**src/rtl/ids_hdr_extract_if.sv**
```systemverilog
// Tuple bus between the header extractor and the rule matcher.
// One tuple per packet, transferred on tuple_valid && tuple_ready.
interface ids_hdr_extract_if;
  logic        tuple_valid;
  logic        tuple_ready;
  logic        tuple_ok;
  logic [31:0] src_ip;
  logic [31:0] dst_ip;
  logic [15:0] src_port;
  logic [15:0] dst_port;
  logic [7:0]  proto;

  modport master (
    output tuple_valid, tuple_ok, src_ip, dst_ip, src_port, dst_port, proto,
    input  tuple_ready
  );

  modport slave (
    input  tuple_valid, tuple_ok, src_ip, dst_ip, src_port, dst_port, proto,
    output tuple_ready
  );
endinterface

```
**src/rtl/ids_hdr_extract.sv**
```systemverilog
// Pops length-framed packets from the packet FIFO and extracts the IPv4 5-tuple
// from Ethernet/IPv4/TCP-UDP headers, one tuple per packet, plus packet counters.
module ids_hdr_extract #(
  parameter int          CNT_W    = 32,
  parameter logic [15:0] ETH_IPV4 = 16'h0800
) (
  input  logic             clk,
  input  logic             rst,
  input  logic [63:0]      fifo_rdata,
  input  logic             fifo_empty,
  output logic             fifo_ren,
  ids_hdr_extract_if.master tup,
  output logic [CNT_W-1:0] pkt_cnt,
  output logic [CNT_W-1:0] bad_cnt
);

  typedef enum logic [1:0] {DESC, BODY, EMIT} state_t;

  state_t      state, state_nxt;
  logic [15:0] len_q;
  logic [16:0] words_left;
  logic [2:0]  widx;
  logic [15:0] eth_type;
  logic [7:0]  ver_ihl;
  logic        hs;
  logic        ok;

  // Word index only needs to distinguish header words 0..4; everything past is "5".
  function automatic logic [2:0] sat_inc(input logic [2:0] v);
    return (v >= 3'd5) ? 3'd5 : v + 3'd1;
  endfunction

  assign hs = tup.tuple_valid && tup.tuple_ready;
  assign ok = (len_q >= 16'd38) && (eth_type == ETH_IPV4) && (ver_ihl == 8'h45) &&
              ((tup.proto == 8'd6) || (tup.proto == 8'd17));
  assign tup.tuple_ok = ok;

  always_ff @(posedge clk or posedge rst) begin
    if (rst) state <= DESC;
    else     state <= state_nxt;
  end

  // Gating with rst keeps the pop request low while reset is held asynchronously.
  always_comb begin
    state_nxt       = state;
    fifo_ren        = 1'b0;
    tup.tuple_valid = 1'b0;
    case (state)
      DESC: begin
        fifo_ren = !rst && !fifo_empty;
        if (fifo_ren) state_nxt = (fifo_rdata[15:0] == 16'd0) ? EMIT : BODY;
      end
      BODY: begin
        fifo_ren = !rst && !fifo_empty;
        if (fifo_ren && (words_left == 17'd1)) state_nxt = EMIT;
      end
      EMIT: begin
        tup.tuple_valid = 1'b1;
        if (hs) state_nxt = DESC;
      end
      default: state_nxt = DESC;
    endcase
  end

  always_ff @(posedge clk or posedge rst) begin
    if (rst) begin
      len_q        <= '0;
      words_left   <= '0;
      widx         <= '0;
      eth_type     <= '0;
      ver_ihl      <= '0;
      tup.proto    <= '0;
      tup.src_ip   <= '0;
      tup.dst_ip   <= '0;
      tup.src_port <= '0;
      tup.dst_port <= '0;
      pkt_cnt      <= '0;
      bad_cnt      <= '0;
    end else begin
      if (fifo_ren && (state == DESC)) begin
        len_q      <= fifo_rdata[15:0];
        words_left <= ({1'b0, fifo_rdata[15:0]} + 17'd7) >> 3;
        widx       <= '0;
      end
      if (fifo_ren && (state == BODY)) begin
        words_left <= words_left - 17'd1;
        widx       <= sat_inc(widx);
        case (widx)
          3'd1: begin
            eth_type <= fifo_rdata[31:16];
            ver_ihl  <= fifo_rdata[15:8];
          end
          3'd2: tup.proto <= fifo_rdata[7:0];
          3'd3: begin
            tup.src_ip        <= fifo_rdata[47:16];
            tup.dst_ip[31:16] <= fifo_rdata[15:0];
          end
          3'd4: begin
            tup.dst_ip[15:0] <= fifo_rdata[63:48];
            tup.src_port     <= fifo_rdata[47:32];
            tup.dst_port     <= fifo_rdata[31:16];
          end
          default: ;
        endcase
      end
      if (hs) begin
        pkt_cnt <= pkt_cnt + 1'b1;
        if (!ok) bad_cnt <= bad_cnt + 1'b1;
      end
    end
  end

endmodule

```
**src/flat_wrapper.sv**
```systemverilog
// flat-port wrapper written by rule: the top's interface ports become plain ports
module ids_hdr_extract_flat 
#(
  parameter int          CNT_W    = 32,
  parameter logic [15:0] ETH_IPV4 = 16'h0800
)
  (clk, rst, fifo_rdata, fifo_empty, fifo_ren, pkt_cnt, bad_cnt, tup_tuple_valid, tup_tuple_ok, tup_src_ip, tup_dst_ip, tup_src_port, tup_dst_port, tup_proto, tup_tuple_ready);
  ids_hdr_extract_if tup_i ();
  input  logic clk;
  input  logic rst;
  input  logic [63:0] fifo_rdata;
  input  logic fifo_empty;
  output logic fifo_ren;
  output logic [CNT_W-1:0] pkt_cnt;
  output logic [CNT_W-1:0] bad_cnt;
  output wire logic [$bits(tup_i.tuple_valid)-1:0] tup_tuple_valid;
  output wire logic [$bits(tup_i.tuple_ok)-1:0] tup_tuple_ok;
  output wire logic [$bits(tup_i.src_ip)-1:0] tup_src_ip;
  output wire logic [$bits(tup_i.dst_ip)-1:0] tup_dst_ip;
  output wire logic [$bits(tup_i.src_port)-1:0] tup_src_port;
  output wire logic [$bits(tup_i.dst_port)-1:0] tup_dst_port;
  output wire logic [$bits(tup_i.proto)-1:0] tup_proto;
  input wire logic [$bits(tup_i.tuple_ready)-1:0] tup_tuple_ready;
  assign tup_tuple_valid = tup_i.tuple_valid;
  assign tup_tuple_ok = tup_i.tuple_ok;
  assign tup_src_ip = tup_i.src_ip;
  assign tup_dst_ip = tup_i.dst_ip;
  assign tup_src_port = tup_i.src_port;
  assign tup_dst_port = tup_i.dst_port;
  assign tup_proto = tup_i.proto;
  assign tup_i.tuple_ready = tup_tuple_ready;
  ids_hdr_extract #(.CNT_W(CNT_W), .ETH_IPV4(ETH_IPV4)) u_core (.clk(clk), .rst(rst), .fifo_rdata(fifo_rdata), .fifo_empty(fifo_empty), .fifo_ren(fifo_ren), .tup(tup_i), .pkt_cnt(pkt_cnt), .bad_cnt(bad_cnt));
endmodule
```
**config.mk**
```make
export PLATFORM = asap7
export DESIGN_NAME = ids_hdr_extract_flat
export DESIGN_NICKNAME = d
export VERILOG_FILES = /design/src/rtl/ids_hdr_extract_if.sv /design/src/rtl/ids_hdr_extract.sv /design/src/flat_wrapper.sv
export SDC_FILE = /design/constraint.sdc
export NUM_CORES = 1
export LEC_CHECK = 0
export ABC_AREA = 1
export BUFFER_PORTS_ARGS = -buffer_cell BUFx2_ASAP7_75t_R
export CORE_MARGIN = 2.5
export CORE_UTILIZATION = 55
export CORNER = WC
export CTS_CLUSTER_DIAMETER = 25
export DETAILED_ROUTE_END_ITERATION = 7
export GPL_TIMING_DRIVEN = 0
export PLACE_DENSITY = 0.82
export REMOVE_ABC_BUFFERS = 1
export SKIP_CTS_REPAIR_TIMING = 1
export SYNTH_ARGS = -nofsm -noshare
export SYNTH_HDL_FRONTEND = slang
export SYNTH_SLANG_ARGS = --single-unit
```
**constraint.sdc**
```tcl
# times in ps, capacitances in fF
create_clock -name clk -period 1320 [get_ports clk]
set_input_delay 132 -clock clk [delete_from_list [all_inputs] [get_ports clk]]
set_output_delay 132 -clock clk [all_outputs]
set_load 2 [all_outputs]
```
==> impl_metrics.prom, run 1 <==
# TYPE chip_impl_metric gauge
chip_impl_metric{name="final_min_period_over_clock_period",unit="%"} 53.3
chip_impl_metric{name="count_of_final_max_slew_check_failures",unit=""} 0
chip_impl_metric{name="compound_gate_fraction_of_synth_area",unit="%"} 14.1
chip_impl_metric{name="die_area",unit="um2"} 548
chip_impl_metric{name="synth.ff_latch_count",unit=""} 229
chip_impl_metric{name="detailed_routing_iterations_pass_1",unit=""} 4
chip_impl_info{name="synth_area_leaders",value="DFFASRHQNx1_ASAP7_75t_R 47%, NOR2x1_ASAP7_75t_R 11%, AO21x1_ASAP7_75t_R 5.6%"} 1
chip_impl_metric{name="grt_util_all_layers",unit="%"} 8.92
chip_impl_info{name="timing.hold.worst.start",value="fifo_rdata[33]"} 1
chip_impl_metric{name="path_max_fanout",unit=""} 12
chip_impl_metric{name="fp.dieW",unit="um"} 23.4
chip_impl_info{name="post-synth-top-count-cell",value="DFFASRHQNx1_ASAP7_75t_R"} 1
chip_impl_metric{name="numPlacedInstances",unit=""} 1931
chip_impl_metric{name="worst_ep_arrival_time",unit="ps"} 845
chip_impl_metric{name="grt_max_degree",unit=""} 40
chip_impl_info{name="min_to",value="u_core.tup.src_ip[17]"} 1
chip_impl_metric{name="adder_and_majority_cell_fraction_of_the_synthesized_area",unit="%"} 0
chip_impl_metric{name="nFillCells",unit=""} 1698
chip_impl_metric{name="gp_congestion",unit=""} 0.574
chip_impl_metric{name="synth_simple_gate_area_share",unit="%"} 26.1
chip_impl_metric{name="start_util",unit="%"} 56.1
chip_impl_metric{name="syn_area",unit="um2"} 186
chip_impl_metric{name="synth_largest_type_area_fraction",unit="%"} 46.6
chip_impl_metric{name="io-pin-count",unit=""} 239
chip_impl_metric{name="drc",unit=""} 0
chip_impl_metric{name="post-route-min-period",unit="ps"} 703
chip_impl_metric{name="detailedPlacementHpwl",unit="mm"} 3.34
chip_impl_metric{name="power",unit="W"} 0.000595
chip_impl_metric{name="slew-limit-headroom",unit="%"} 29.3
chip_impl_metric{name="total_number_of_nets_in_the_final_design",unit=""} 1902
chip_impl_metric{name="syn-mean-instance-area",unit="um2"} 0.140
chip_impl_metric{name="yosysWarningCount",unit=""} 1
chip_impl_metric{name="placeable_core_area",unit="um2"} 332
chip_impl_metric{name="die_height",unit="um"} 23.4
chip_impl_metric{name="drt_wl_total",unit="mm"} 4.16
chip_impl_metric{name="cts_buffer_depth",unit=""} 3
chip_impl_metric{name="timing.clock.skew",unit="ps"} 14.1
chip_impl_info{name="critPathCaptureType",value="flip-flop"} 1
chip_impl_metric{name="synthXorXnorAreaFrac",unit="%"} 4.31
chip_impl_metric{name="cts.sinks",unit=""} 229
chip_impl_metric{name="wire_per_inst",unit="um"} 2.10
chip_impl_info{name="outcome",value="finished clean"} 1
chip_impl_metric{name="cts-buffers-inserted",unit=""} 29
chip_impl_metric{name="stdcell_count",unit=""} 1984
chip_impl_metric{name="via_count",unit=""} 12900
chip_impl_metric{name="rows",unit=""} 67
chip_impl_metric{name="setup_slack",unit="ps"} 617
chip_impl_info{name="synth_cell_count_leaders",value="229 x DFFASRHQNx1_ASAP7_75t_R, 226 x INVx1_ASAP7_75t_R, 225 x NOR2x1_ASAP7_75t_R"} 1
chip_impl_info{name="tritoncts",value="built"} 1
chip_impl_metric{name="regToRegSetupSlack",unit="ps"} 617
chip_impl_metric{name="grt_pass1_vias",unit=""} 12200
chip_impl_metric{name="power.static_leakage",unit="nW"} 2490
chip_impl_metric{name="powerDensity",unit="nW/um2"} 2610
chip_impl_metric{name="worst_ep_required_time",unit="ps"} 1462
chip_impl_metric{name="synth_sequential_area_ratio",unit="%"} 46.6
chip_impl_metric{name="cts.reportedPaths.clkPinSlew",unit="ps"} 23
chip_impl_metric{name="grt_overflow_total",unit=""} 0
chip_impl_metric{name="whs",unit="ps"} 12.9
chip_impl_metric{name="cts-htree-levels",unit=""} 1
chip_impl_metric{name="place.port_buffers",unit=""} 238
chip_impl_info{name="synth_top_flop_cell",value="DFFASRHQNx1_ASAP7_75t_R"} 1
chip_impl_metric{name="worst_skew_pair_later_pin_latency",unit="ps"} 151
chip_impl_metric{name="post_synthesis_cell_count",unit=""} 1331
chip_impl_info{name="synth_largest_area_cell",value="DFFASRHQNx1_ASAP7_75t_R"} 1
chip_impl_metric{name="areaGrowthSynthToFinish",unit="%"} 22.4
chip_impl_metric{name="report.final.hold_viol_count",unit=""} 0
chip_impl_info{name="unrepaired_setup_endpoints_after_global_routing",value="false"} 1
chip_impl_metric{name="ant_nets",unit=""} 0
chip_impl_metric{name="diodes",unit=""} 0
chip_impl_info{name="startpoint_type",value="flip-flop"} 1
chip_impl_info{name="clock_tree.root_cell",value="BUFx4_ASAP7_75t_R"} 1
chip_impl_info{name="reg2reg_to",value="u_core.tup.dst_ip[12]"} 1
chip_impl_metric{name="tightestPinTransition",unit="ps"} 226
chip_impl_metric{name="drv.max_cap_violation_count",unit=""} 0
chip_impl_info{name="worstReg2RegStart",value="u_core.state[1]"} 1
chip_impl_metric{name="detail_route.vias_per_cell",unit=""} 6.48
chip_impl_metric{name="setup_viol_count_final",unit=""} 0
chip_impl_metric{name="worst_r2r_path_depth",unit=""} 11
chip_impl_metric{name="asyncSetResetFlopFracSynth",unit="%"} 100
chip_impl_metric{name="grt_pass1_wl",unit="mm"} 6.48
chip_impl_metric{name="synth.distinct_cells",unit=""} 37
chip_impl_metric{name="placement.setup.worst_slack",unit="ps"} 610
chip_impl_metric{name="first_iter_violations",unit=""} 300
chip_impl_metric{name="final_layout_size_suffix_gt1_share",unit="%"} 27.7
chip_impl_info{name="hp-class",value="in -> reg"} 1
chip_impl_info{name="synth_comb_area_leader",value="simple AND/OR/NAND/NOR gates"} 1
chip_impl_metric{name="ir_worst_vdd",unit="mV"} 0.792
chip_impl_info{name="criticalPathCategory",value="reg -> reg"} 1
chip_impl_metric{name="fmax",unit="GHz"} 1.42
chip_impl_metric{name="hold_depth",unit=""} 2
[how the worst max path moves through the flow]
stage	start	cells after the start	to	slack, ps
final	u_core.state[1]	11	u_core.tup.dst_ip[12]	617
after global routing	u_core.state[1]	11	u_core.tup.dst_ip[12]	596
after CTS	u_core.state[1]	11	u_core.tup.dst_ip[12]	625
after detailed placement	rst	13	u_core.tup.dst_ip[12]	610
after global placement	rst	2	u_core.bad_cnt[10]	-266
after floorplan	rst	1	u_core.bad_cnt[0]	78
[logic make-up (layout without fill, tap and decap cells)]
kind of cell              after synthesis  count (layout)
AOI/OAI and AO/OA                     260             260
and+or+nand+nor                       499             499
xor gates and xnor gates               50              50
DFF                                   229             229
other                                   1             229
buffers and inverters                 292             583
[per-layer routing]
layer	routed length (um)	GRT usage, %
M7	0	0
M6	0	0
M5	223	2.82
M4	561	4.50
M3	1960	18.0
M2	1410	18.3
[cell usage in the layout (no fill, tap or decap), types with 2 or more instances in the layout]
master	synthesis	layout
INVx2_ASAP7_75t_R	16	16
NOR3x1_ASAP7_75t_R	24	24
AO21x1_ASAP7_75t_R	119	119
NAND2x2_ASAP7_75t_R	12	12
OAI22x1_ASAP7_75t_R	2	2
AO21x2_ASAP7_75t_R	40	40
AOI21x1_ASAP7_75t_R	28	28
OAI21x1_ASAP7_75t_R	50	50
BUFx10_ASAP7_75t_R	0	3
BUFx8_ASAP7_75t_R	0	34
BUFx4_ASAP7_75t_R	0	3
OA21x2_ASAP7_75t_R	11	11
OR4x1_ASAP7_75t_R	3	3
OR3x1_ASAP7_75t_R	7	7
TIEHIx1_ASAP7_75t_R	1	229
NOR2x1_ASAP7_75t_R	225	225
BUFx16f_ASAP7_75t_R	0	6
DFFASRHQNx1_ASAP7_75t_R	229	229
AO221x1_ASAP7_75t_R	2	2
NAND2x1_ASAP7_75t_R	104	104
INVx4_ASAP7_75t_R	1	2
AOI22x1_ASAP7_75t_R	4	4
BUFx6f_ASAP7_75t_R	16	43
BUFx2_ASAP7_75t_R	9	250
OR2x2_ASAP7_75t_R	2	2
AND3x1_ASAP7_75t_R	28	28
AND2x2_ASAP7_75t_R	35	35
AND4x1_ASAP7_75t_R	29	29
AO22x1_ASAP7_75t_R	2	2
XOR2x2_ASAP7_75t_R	48	48
INVx1_ASAP7_75t_R	226	225
NOR2x2_ASAP7_75t_R	4	4
NAND3x1_ASAP7_75t_R	25	25
[final cells by class]
type                            instances  area (um2)  area share [%]
Tie cell                              229        10.0            4.39
Clock inverter                          1       0.117          0.0511
Sequential cell                       229        86.8            38.0
Inverter                              243        10.9            4.80
Clock buffer                           46        7.30            3.20
Timing Repair Buffer                  293        26.0            11.4
Tap cell                              134        3.91            1.71
Multi-Input combinational cell        809        83.1            36.4
[where the power goes]
group	total, W	internal [W]	switching [W]
registers	0.000252	0.000210	0.0000407
logic	0.000204	0.0000998	0.000103
clock network	0.000139	0.0000824	0.0000565
[stage by stage]
| stage | setup TNS (ps) | instance area [um2] | util (%) |
|---|---|---|---|
| after floorplan | 0 | 191 | - |
| after global placement | -57015 | 212 | 63.8 |
| after detailed placement | 0 | 220 | 66.3 |
| after CTS | 0 | 228 | 68.6 |
| after global routing | 0 | 228 | 68.7 |
| final | 0 | 228 | 68.7 |
[state kept, by name, summed over array words and instances, names as in the netlist, 15 cells and up]
name	count
u_core.bad_cnt	32
u_core.eth_type	16
u_core.len_q	15
u_core.pkt_cnt	32
u_core.tup.dst_ip	32
u_core.tup.dst_port	16
u_core.tup.src_ip	32
u_core.tup.src_port	16
u_core.words_left	17
[critical path, stage by stage, from the launching register on]
cell	delay, ps
DFFASRHQNx1_ASAP7_75t_R	164
AND3x1_ASAP7_75t_R	117
AND4x1_ASAP7_75t_R	95
BUFx6f_ASAP7_75t_R	44
BUFx6f_ASAP7_75t_R	33
BUFx6f_ASAP7_75t_R	31
BUFx6f_ASAP7_75t_R	31
BUFx6f_ASAP7_75t_R	34
BUFx6f_ASAP7_75t_R	36
BUFx6f_ASAP7_75t_R	36
NOR2x1_ASAP7_75t_R	19
AO21x2_ASAP7_75t_R	41
No activity file was read; power rests on OpenSTA's default activity.
==> run 2: changes to the inputs <==
CORE_UTILIZATION = 52   (was 55)
clock period = 640 ps   (was 1320 ps; I/O delays follow)
==> run 2 against run 1 <==
  * Clock power grew 120%
  * Total power is 120% higher
  * Die area rose by 4.5%
  * Worst hold slack got worse by 2.2 ps
  * Sequential share of layout area down 2.7 points
  * Count of clock-buffer cells in the layout rose by 1
  * First-iteration DRC count grew 30%
  * Core utilization increased by 1.2 points
  * Fmax grew 16%
  * Routed wire length rose by 16%
  * Critical path type unchanged
  * Largest cell class unchanged
  * Largest power group unchanged
==> impl_metrics.prom, run 2 (synthesized netlist as in run 1, its figures left out) <==
# TYPE chip_impl_metric gauge
chip_impl_metric{name="start_util",unit="%"} 53.1
chip_impl_metric{name="detail_route.wirelength.m2",unit="mm"} 1.50
chip_impl_metric{name="numPlacedInstances",unit=""} 1937
chip_impl_metric{name="postLayoutCoreUtil",unit="%"} 69.9
chip_impl_metric{name="power_frac_comb",unit="%"} 36.4
chip_impl_info{name="unrepaired_setup_endpoints_after_global_routing",value="false"} 1
chip_impl_metric{name="setup_slack",unit="ps"} 32.1
chip_impl_metric{name="via_count",unit=""} 14600
chip_impl_metric{name="slew-limit-headroom",unit="%"} 32.2
chip_impl_metric{name="fmax",unit="GHz"} 1.65
chip_impl_metric{name="cts-buffers-inserted",unit=""} 29
chip_impl_info{name="outcome",value="finished clean"} 1
chip_impl_info{name="critical_path.startpoint",value="u_core.state[0]"} 1
chip_impl_metric{name="switching_share",unit="%"} 34.0
chip_impl_metric{name="report.final.hold_viol_count",unit=""} 0
chip_impl_metric{name="fp.dieW",unit="um"} 23.9
chip_impl_info{name="critPathCaptureType",value="flip-flop"} 1
chip_impl_metric{name="cell_area_after_layout",unit="um2"} 245
chip_impl_metric{name="detailed_routing_iterations_pass_1",unit=""} 4
chip_impl_metric{name="diodes",unit=""} 0
chip_impl_metric{name="cts-htree-levels",unit=""} 1
chip_impl_info{name="timing.hold.worst.start",value="fifo_rdata[12]"} 1
chip_impl_metric{name="ir_worst_vdd",unit="mV"} 2.14
chip_impl_info{name="worstReg2RegStart",value="u_core.state[0]"} 1
chip_impl_metric{name="die_height",unit="um"} 23.9
chip_impl_metric{name="detail_route.vias_per_cell",unit=""} 6.58
chip_impl_metric{name="cellInternalPower",unit="W"} 0.000853
chip_impl_metric{name="cts.sinks",unit=""} 229
chip_impl_metric{name="place.port_buffers",unit=""} 238
chip_impl_metric{name="wl_m3",unit="mm"} 2.37
chip_impl_metric{name="grt_pass1_wl",unit="mm"} 6.47
chip_impl_metric{name="grt_pass1_vias",unit=""} 12300
chip_impl_metric{name="worst_ep_required_time",unit="ps"} 752
chip_impl_metric{name="regToRegSetupSlack",unit="ps"} 32
chip_impl_metric{name="drt_wl_total",unit="mm"} 4.82
chip_impl_metric{name="worst_ep_arrival_time",unit="ps"} 720
chip_impl_metric{name="placeable_core_area",unit="um2"} 351
chip_impl_info{name="hp-class",value="in -> reg"} 1
chip_impl_metric{name="power.static_leakage",unit="nW"} 2750
chip_impl_metric{name="grt_overflow_total",unit=""} 0
chip_impl_metric{name="clock_power_share",unit="%"} 23.6
chip_impl_metric{name="detailroute.wirelength.m4",unit="um"} 692
chip_impl_metric{name="detailedPlacementHpwl",unit="mm"} 3.37
chip_impl_metric{name="final_layout_size_suffix_gt1_share",unit="%"} 35.7
chip_impl_metric{name="seq_power_share",unit="%"} 40.0
chip_impl_metric{name="ant_nets",unit=""} 0
chip_impl_metric{name="rows",unit=""} 69
chip_impl_metric{name="power",unit="W"} 0.00130
chip_impl_metric{name="placement.setup.worst_slack",unit="ps"} -6.29
chip_impl_info{name="criticalPathCategory",value="reg -> reg"} 1
chip_impl_metric{name="areaGrowthSynthToFinish",unit="%"} 31.6
chip_impl_metric{name="cts_buffer_depth",unit=""} 3
chip_impl_metric{name="tightestPinTransition",unit="ps"} 217
chip_impl_metric{name="powerDensity",unit="nW/um2"} 5290
chip_impl_info{name="layout_common_cells",value="473 x BUFx2_ASAP7_75t_R, 229 x DFFASRHQNx1_ASAP7_75t_R, 229 x TIEHIx1_ASAP7_75t_R"} 1
chip_impl_metric{name="gp_congestion",unit=""} 0.575
chip_impl_metric{name="count_of_final_max_slew_check_failures",unit=""} 0
chip_impl_info{name="clock_tree.root_cell",value="BUFx4_ASAP7_75t_R"} 1
chip_impl_metric{name="die_area",unit="um2"} 573
chip_impl_metric{name="postPlaceCellArea",unit="um2"} 221
chip_impl_metric{name="wire_per_inst",unit="um"} 2.17
chip_impl_info{name="startpoint_type",value="flip-flop"} 1
chip_impl_metric{name="grt_util_all_layers",unit="%"} 8.65
chip_impl_metric{name="io-pin-count",unit=""} 239
chip_impl_metric{name="path_max_fanout",unit=""} 11
chip_impl_metric{name="power.switching",unit="W"} 0.000442
chip_impl_metric{name="timing.clock.skew",unit="ps"} 14.6
chip_impl_info{name="tritoncts",value="built"} 1
chip_impl_metric{name="drv.max_cap_violation_count",unit=""} 0
chip_impl_metric{name="post-route-min-period",unit="ps"} 608
chip_impl_metric{name="cts.reportedPaths.clkPinSlew",unit="ps"} 22
chip_impl_metric{name="total_number_of_nets_in_the_final_design",unit=""} 2127
chip_impl_metric{name="drc",unit=""} 0
chip_impl_metric{name="first_iter_violations",unit=""} 389
chip_impl_metric{name="grt_max_degree",unit=""} 41
chip_impl_metric{name="final_min_period_over_clock_period",unit="%"} 95.0
chip_impl_metric{name="stdcell_count",unit=""} 2217
chip_impl_metric{name="worst_skew_pair_later_pin_latency",unit="ps"} 151
chip_impl_metric{name="setup_viol_count_final",unit=""} 0
chip_impl_info{name="mostFrequentLayoutCell",value="BUFx2_ASAP7_75t_R"} 1
## run 2: per-stage QoR
| step | TNS [ps] | hold slack [ps] |
|---|---|---|
| final | 0 | 10.7 |
| after global routing | 0 | -0.0675 |
| after CTS | -59.3 | -60.8 |
| after detailed placement | -20.5 | 84.5 |
| after global placement | -256173 | 83.1 |
| after floorplan | -157956 | 73.4 |
## run 2: area by class of cell
| type | count | area [um2] |
|---|---|---|
| fillers | 1568 | 106 |
| flip-flops and latches | 229 | 86.8 |
| multi-input cells | 809 | 83.1 |
| repair buffers | 518 | 42.5 |
| inverters | 243 | 10.9 |
| tie cells | 229 | 10.0 |
| clock buffers | 47 | 7.68 |
| well taps | 138 | 4.02 |
| clock inverters | 4 | 0.306 |
## run 2: critical path: stages (launching register included)
cell,delay (ps)
DFFASRHQNx1_ASAP7_75t_R,120
INVx4_ASAP7_75t_R,41
AND3x2_ASAP7_75t_R,78
AND4x1_ASAP7_75t_R,71
BUFx6f_ASAP7_75t_R,40
BUFx6f_ASAP7_75t_R,37
BUFx6f_ASAP7_75t_R,37
BUFx6f_ASAP7_75t_R,36
BUFx6f_ASAP7_75t_R,37
BUFx6f_ASAP7_75t_R,35
AO21x1_ASAP7_75t_R,31
## run 2: worst paths after layout
path	depth (start not counted)	to
min in group asynchronous	5	u_core.words_left[11]
min reg2reg	1	u_core.len_q[12]
min	5	u_core.len_q[12]
max in group asynchronous	8	u_core.bad_cnt[25]
max reg2reg	10	u_core.tup.src_ip[7]
max	10	u_core.tup.src_ip[7]
## run 2: power groups by stage
stage	Sequential (W)	Combinational [W]	Clock, W
after global routing	0.000525	0.000496	0.000320
after floorplan	0.000517	0.000312	0
after detailed placement	0.000523	0.000421	0
after CTS	0.000518	0.000423	0.000306
after global placement	0.000529	0.000408	0
final	0.000519	0.000472	0.000306
## run 2: layer usage
metal	vias to the layer above	GRT usage (%)
M5	2	3.14
M3	1158	17.0
M7	-	0
M6	0	0
M4	220	4.36
M1	5369	-
M2	7848	18.0
==> run 3: changes to the inputs <==
PLACE_DENSITY = 0.78   (was 0.82)
==> run 3 against run 2 <==
  * Via count down 1.2%
  * Fmax down 2.7%
  * Count of clock-buffer cells in the layout increased by 3
  * Flip-flop and latch count did not move
  * Clock power fell by 7.5%
  * Sequential share of layout area is 0.15 points higher
  * Cell area down 0.43%
  * Clock skew down 1.4 ps
  * Combinational power about the same
  * Core utilization fell by 0.30 points
  * Worst hold slack gained 1.2 ps
  * Non-clock buffer count is 4 lower
==> impl_metrics.prom, run 3 (synthesized netlist as in run 1, its figures left out) <==
# TYPE chip_impl_metric gauge
chip_impl_info{name="outcome",value="finished clean"} 1
chip_impl_metric{name="cell_area_after_layout",unit="um2"} 244
chip_impl_metric{name="drv.max_cap_violation_count",unit=""} 0
chip_impl_metric{name="placeable_core_area",unit="um2"} 351
chip_impl_metric{name="grt_pass1_wl",unit="mm"} 6.50
chip_impl_info{name="mostFrequentLayoutCell",value="BUFx2_ASAP7_75t_R"} 1
chip_impl_metric{name="die_height",unit="um"} 23.9
chip_impl_metric{name="cts.reportedPaths.clkPinSlew",unit="ps"} 23
chip_impl_metric{name="worst_ep_arrival_time",unit="ps"} 740
chip_impl_metric{name="worst_ep_required_time",unit="ps"} 755
chip_impl_metric{name="detailed_routing_iterations_pass_1",unit=""} 4
chip_impl_metric{name="detailroute.wirelength.m4",unit="um"} 653
chip_impl_info{name="hp-class",value="in -> reg"} 1
chip_impl_metric{name="areaGrowthSynthToFinish",unit="%"} 31.1
chip_impl_metric{name="post-route-min-period",unit="ps"} 625
chip_impl_metric{name="drc",unit=""} 0
chip_impl_metric{name="die_area",unit="um2"} 573
chip_impl_metric{name="cts-htree-levels",unit=""} 1
chip_impl_info{name="cp_common_cell",value="BUFx6f_ASAP7_75t_R"} 1
chip_impl_metric{name="ant_nets",unit=""} 0
chip_impl_metric{name="gp_congestion",unit=""} 0.581
chip_impl_metric{name="highest_cell_delay_on_the_worst_timing_path",unit="ps"} 123
chip_impl_metric{name="start_util",unit="%"} 53.1
chip_impl_metric{name="rows",unit=""} 69
chip_impl_metric{name="clock_power_share",unit="%"} 22.2
chip_impl_metric{name="place.port_buffers",unit=""} 238
chip_impl_metric{name="power.static_leakage",unit="nW"} 2710
chip_impl_metric{name="first_iter_violations",unit=""} 303
chip_impl_metric{name="timing.setup.tns",unit="ps"} 0
chip_impl_metric{name="seq_power_share",unit="%"} 40.8
chip_impl_metric{name="cp_num_buf_inv",unit=""} 7
chip_impl_metric{name="detail_route.vias_per_cell",unit=""} 6.52
chip_impl_metric{name="count_of_final_max_slew_check_failures",unit=""} 0
chip_impl_metric{name="grt_pass1_vias",unit=""} 12400
chip_impl_metric{name="report.final.hold_viol_count",unit=""} 0
chip_impl_metric{name="fp.dieW",unit="um"} 23.9
chip_impl_metric{name="grt_overflow_total",unit=""} 0
chip_impl_metric{name="power_frac_comb",unit="%"} 37.0
chip_impl_info{name="clock_tree.root_cell",value="BUFx4_ASAP7_75t_R"} 1
chip_impl_info{name="unrepaired_setup_endpoints_after_global_routing",value="false"} 1
chip_impl_metric{name="wire_per_inst",unit="um"} 2.15
chip_impl_metric{name="drt_wl_total",unit="mm"} 4.75
chip_impl_metric{name="cts.sinks",unit=""} 229
chip_impl_info{name="cp_cell_sequence",value="INVx4 > AND3x2 > AND4x2 > BUFx6f > BUFx6f > BUFx6f > BUFx6f > BUFx6f > AO21x2 > BUFx2"} 1
chip_impl_info{name="timing.critical_path.max_delay_family",value="buffers and inverters"} 1
chip_impl_metric{name="final_layout_size_suffix_gt1_share",unit="%"} 35.6
chip_impl_metric{name="ir_worst_vdd",unit="mV"} 1.93
chip_impl_metric{name="io-pin-count",unit=""} 239
chip_impl_metric{name="power",unit="W"} 0.00127
chip_impl_metric{name="grt_max_degree",unit=""} 40
chip_impl_info{name="critPathCaptureType",value="flip-flop"} 1
chip_impl_metric{name="powerDensity",unit="nW/um2"} 5200
chip_impl_metric{name="power.switching",unit="W"} 0.000432
chip_impl_metric{name="cts_buffer_depth",unit=""} 3
chip_impl_metric{name="detail_route.wirelength.m2",unit="mm"} 1.49
chip_impl_info{name="startpoint_type",value="flip-flop"} 1
chip_impl_metric{name="final_min_period_over_clock_period",unit="%"} 97.6
chip_impl_metric{name="fmax",unit="GHz"} 1.60
chip_impl_metric{name="path_max_fanout",unit=""} 11
chip_impl_info{name="tritoncts",value="built"} 1
chip_impl_metric{name="slew-limit-headroom",unit="%"} 28.2
chip_impl_metric{name="total_number_of_nets_in_the_final_design",unit=""} 2124
chip_impl_metric{name="grt_util_all_layers",unit="%"} 8.70
chip_impl_metric{name="diodes",unit=""} 0
chip_impl_metric{name="wl_m3",unit="mm"} 2.38
chip_impl_metric{name="nFillCells",unit=""} 1624
chip_impl_metric{name="detailedPlacementHpwl",unit="mm"} 3.37
chip_impl_metric{name="postPlaceCellArea",unit="um2"} 220
chip_impl_metric{name="cellInternalPower",unit="W"} 0.000836
chip_impl_info{name="slowest_stage",value="DFFASRHQNx1_ASAP7_75t_R"} 1
chip_impl_metric{name="worst_skew_pair_later_pin_latency",unit="ps"} 151
chip_impl_metric{name="timing.clock.skew",unit="ps"} 13.3
chip_impl_metric{name="setup_viol_count_final",unit=""} 0
chip_impl_metric{name="cts-buffers-inserted",unit=""} 30
chip_impl_metric{name="switching_share",unit="%"} 34.0
chip_impl_metric{name="tightestPinTransition",unit="ps"} 230
chip_impl_info{name="criticalPathCategory",value="reg -> reg"} 1
chip_impl_info{name="layout_common_cells",value="477 x BUFx2_ASAP7_75t_R, 229 x DFFASRHQNx1_ASAP7_75t_R, 229 x TIEHIx1_ASAP7_75t_R"} 1
chip_impl_metric{name="via_count",unit=""} 14400
[run 3: changes by cell type in the layout (fill, tap and decap cells not counted), sizes merged]
cell	change
INV	-4
BUF	-1
[run 3: worst paths after layout]
kind / depth (start not counted) / slack, ps / to / start
max reg2reg: 10 / 15 / u_core.tup.dst_ip[0] / u_core.state[0]
max: 10 / 15 / u_core.tup.dst_ip[0] / u_core.state[0]
min: 5 / 12 / u_core.words_left[15] / rst
min in group asynchronous: 5 / 14 / u_core.state[0] / rst
min reg2reg: 1 / 85 / u_core.len_q[12] / u_core.len_q[12]
max in group asynchronous: 6 / 519 / u_core.tup.src_port[2] / rst
[run 3: area by class of cell]
class / instances / area [um2] / area share [%]
clock buffers: 50 / 7.33 / 3.00
inverters: 243 / 10.9 / 4.48
multi-input cells: 809 / 83.1 / 34.0
flip-flops and latches: 229 / 86.8 / 35.5
well taps: 138 / 4.02 / 1.65
tie cells: 229 / 10.0 / 4.10
repair buffers: 514 / 42.1 / 17.2
[run 3: worst register-to-register path, stage by stage (launching register included)]
cell	delay [ps]
DFFASRHQNx1_ASAP7_75t_R	123
INVx4_ASAP7_75t_R	43
AND3x2_ASAP7_75t_R	80
AND4x2_ASAP7_75t_R	93
BUFx6f_ASAP7_75t_R	45
BUFx6f_ASAP7_75t_R	34
BUFx6f_ASAP7_75t_R	37
BUFx6f_ASAP7_75t_R	37
BUFx6f_ASAP7_75t_R	39
AO21x2_ASAP7_75t_R	35
BUFx2_ASAP7_75t_R	25
[run 3: per-stage QoR]
stage	setup WS [ps]	hold WS [ps]	util, %	cells
finish	15.3	11.9	69.6	2212
global route	3.46	-1.94	69.6	2212
CTS	-33.1	-64.0	64.9	1985
global placement	-884	83.1	60.4	1886
detailed placement	-20.6	84.9	62.8	1935
floorplan	-534	73.4	-	1510
[run 3: metal layers]
layer / GRT usage [%] / vias up / share of wire (%)
M4: 4.50 / 216 / 14
M1: - / 5361 / -
M5: 2.43 / 0 / 4.7
M6: 0 / 0 / 0
M7: 0 / - / 0
M2: 18.1 / 7825 / 31
M3: 17.6 / 1023 / 50
[run 3: power by group through the flow]
stage	Combinational (W)	Clock, W	Sequential (W)
floorplan	0.000312	0	0.000517
global placement	0.000408	0	0.000529
detailed placement	0.000421	0	0.000523
CTS	0.000423	0.000285	0.000518
global route	0.000493	0.000298	0.000524
finish	0.000470	0.000283	0.000518
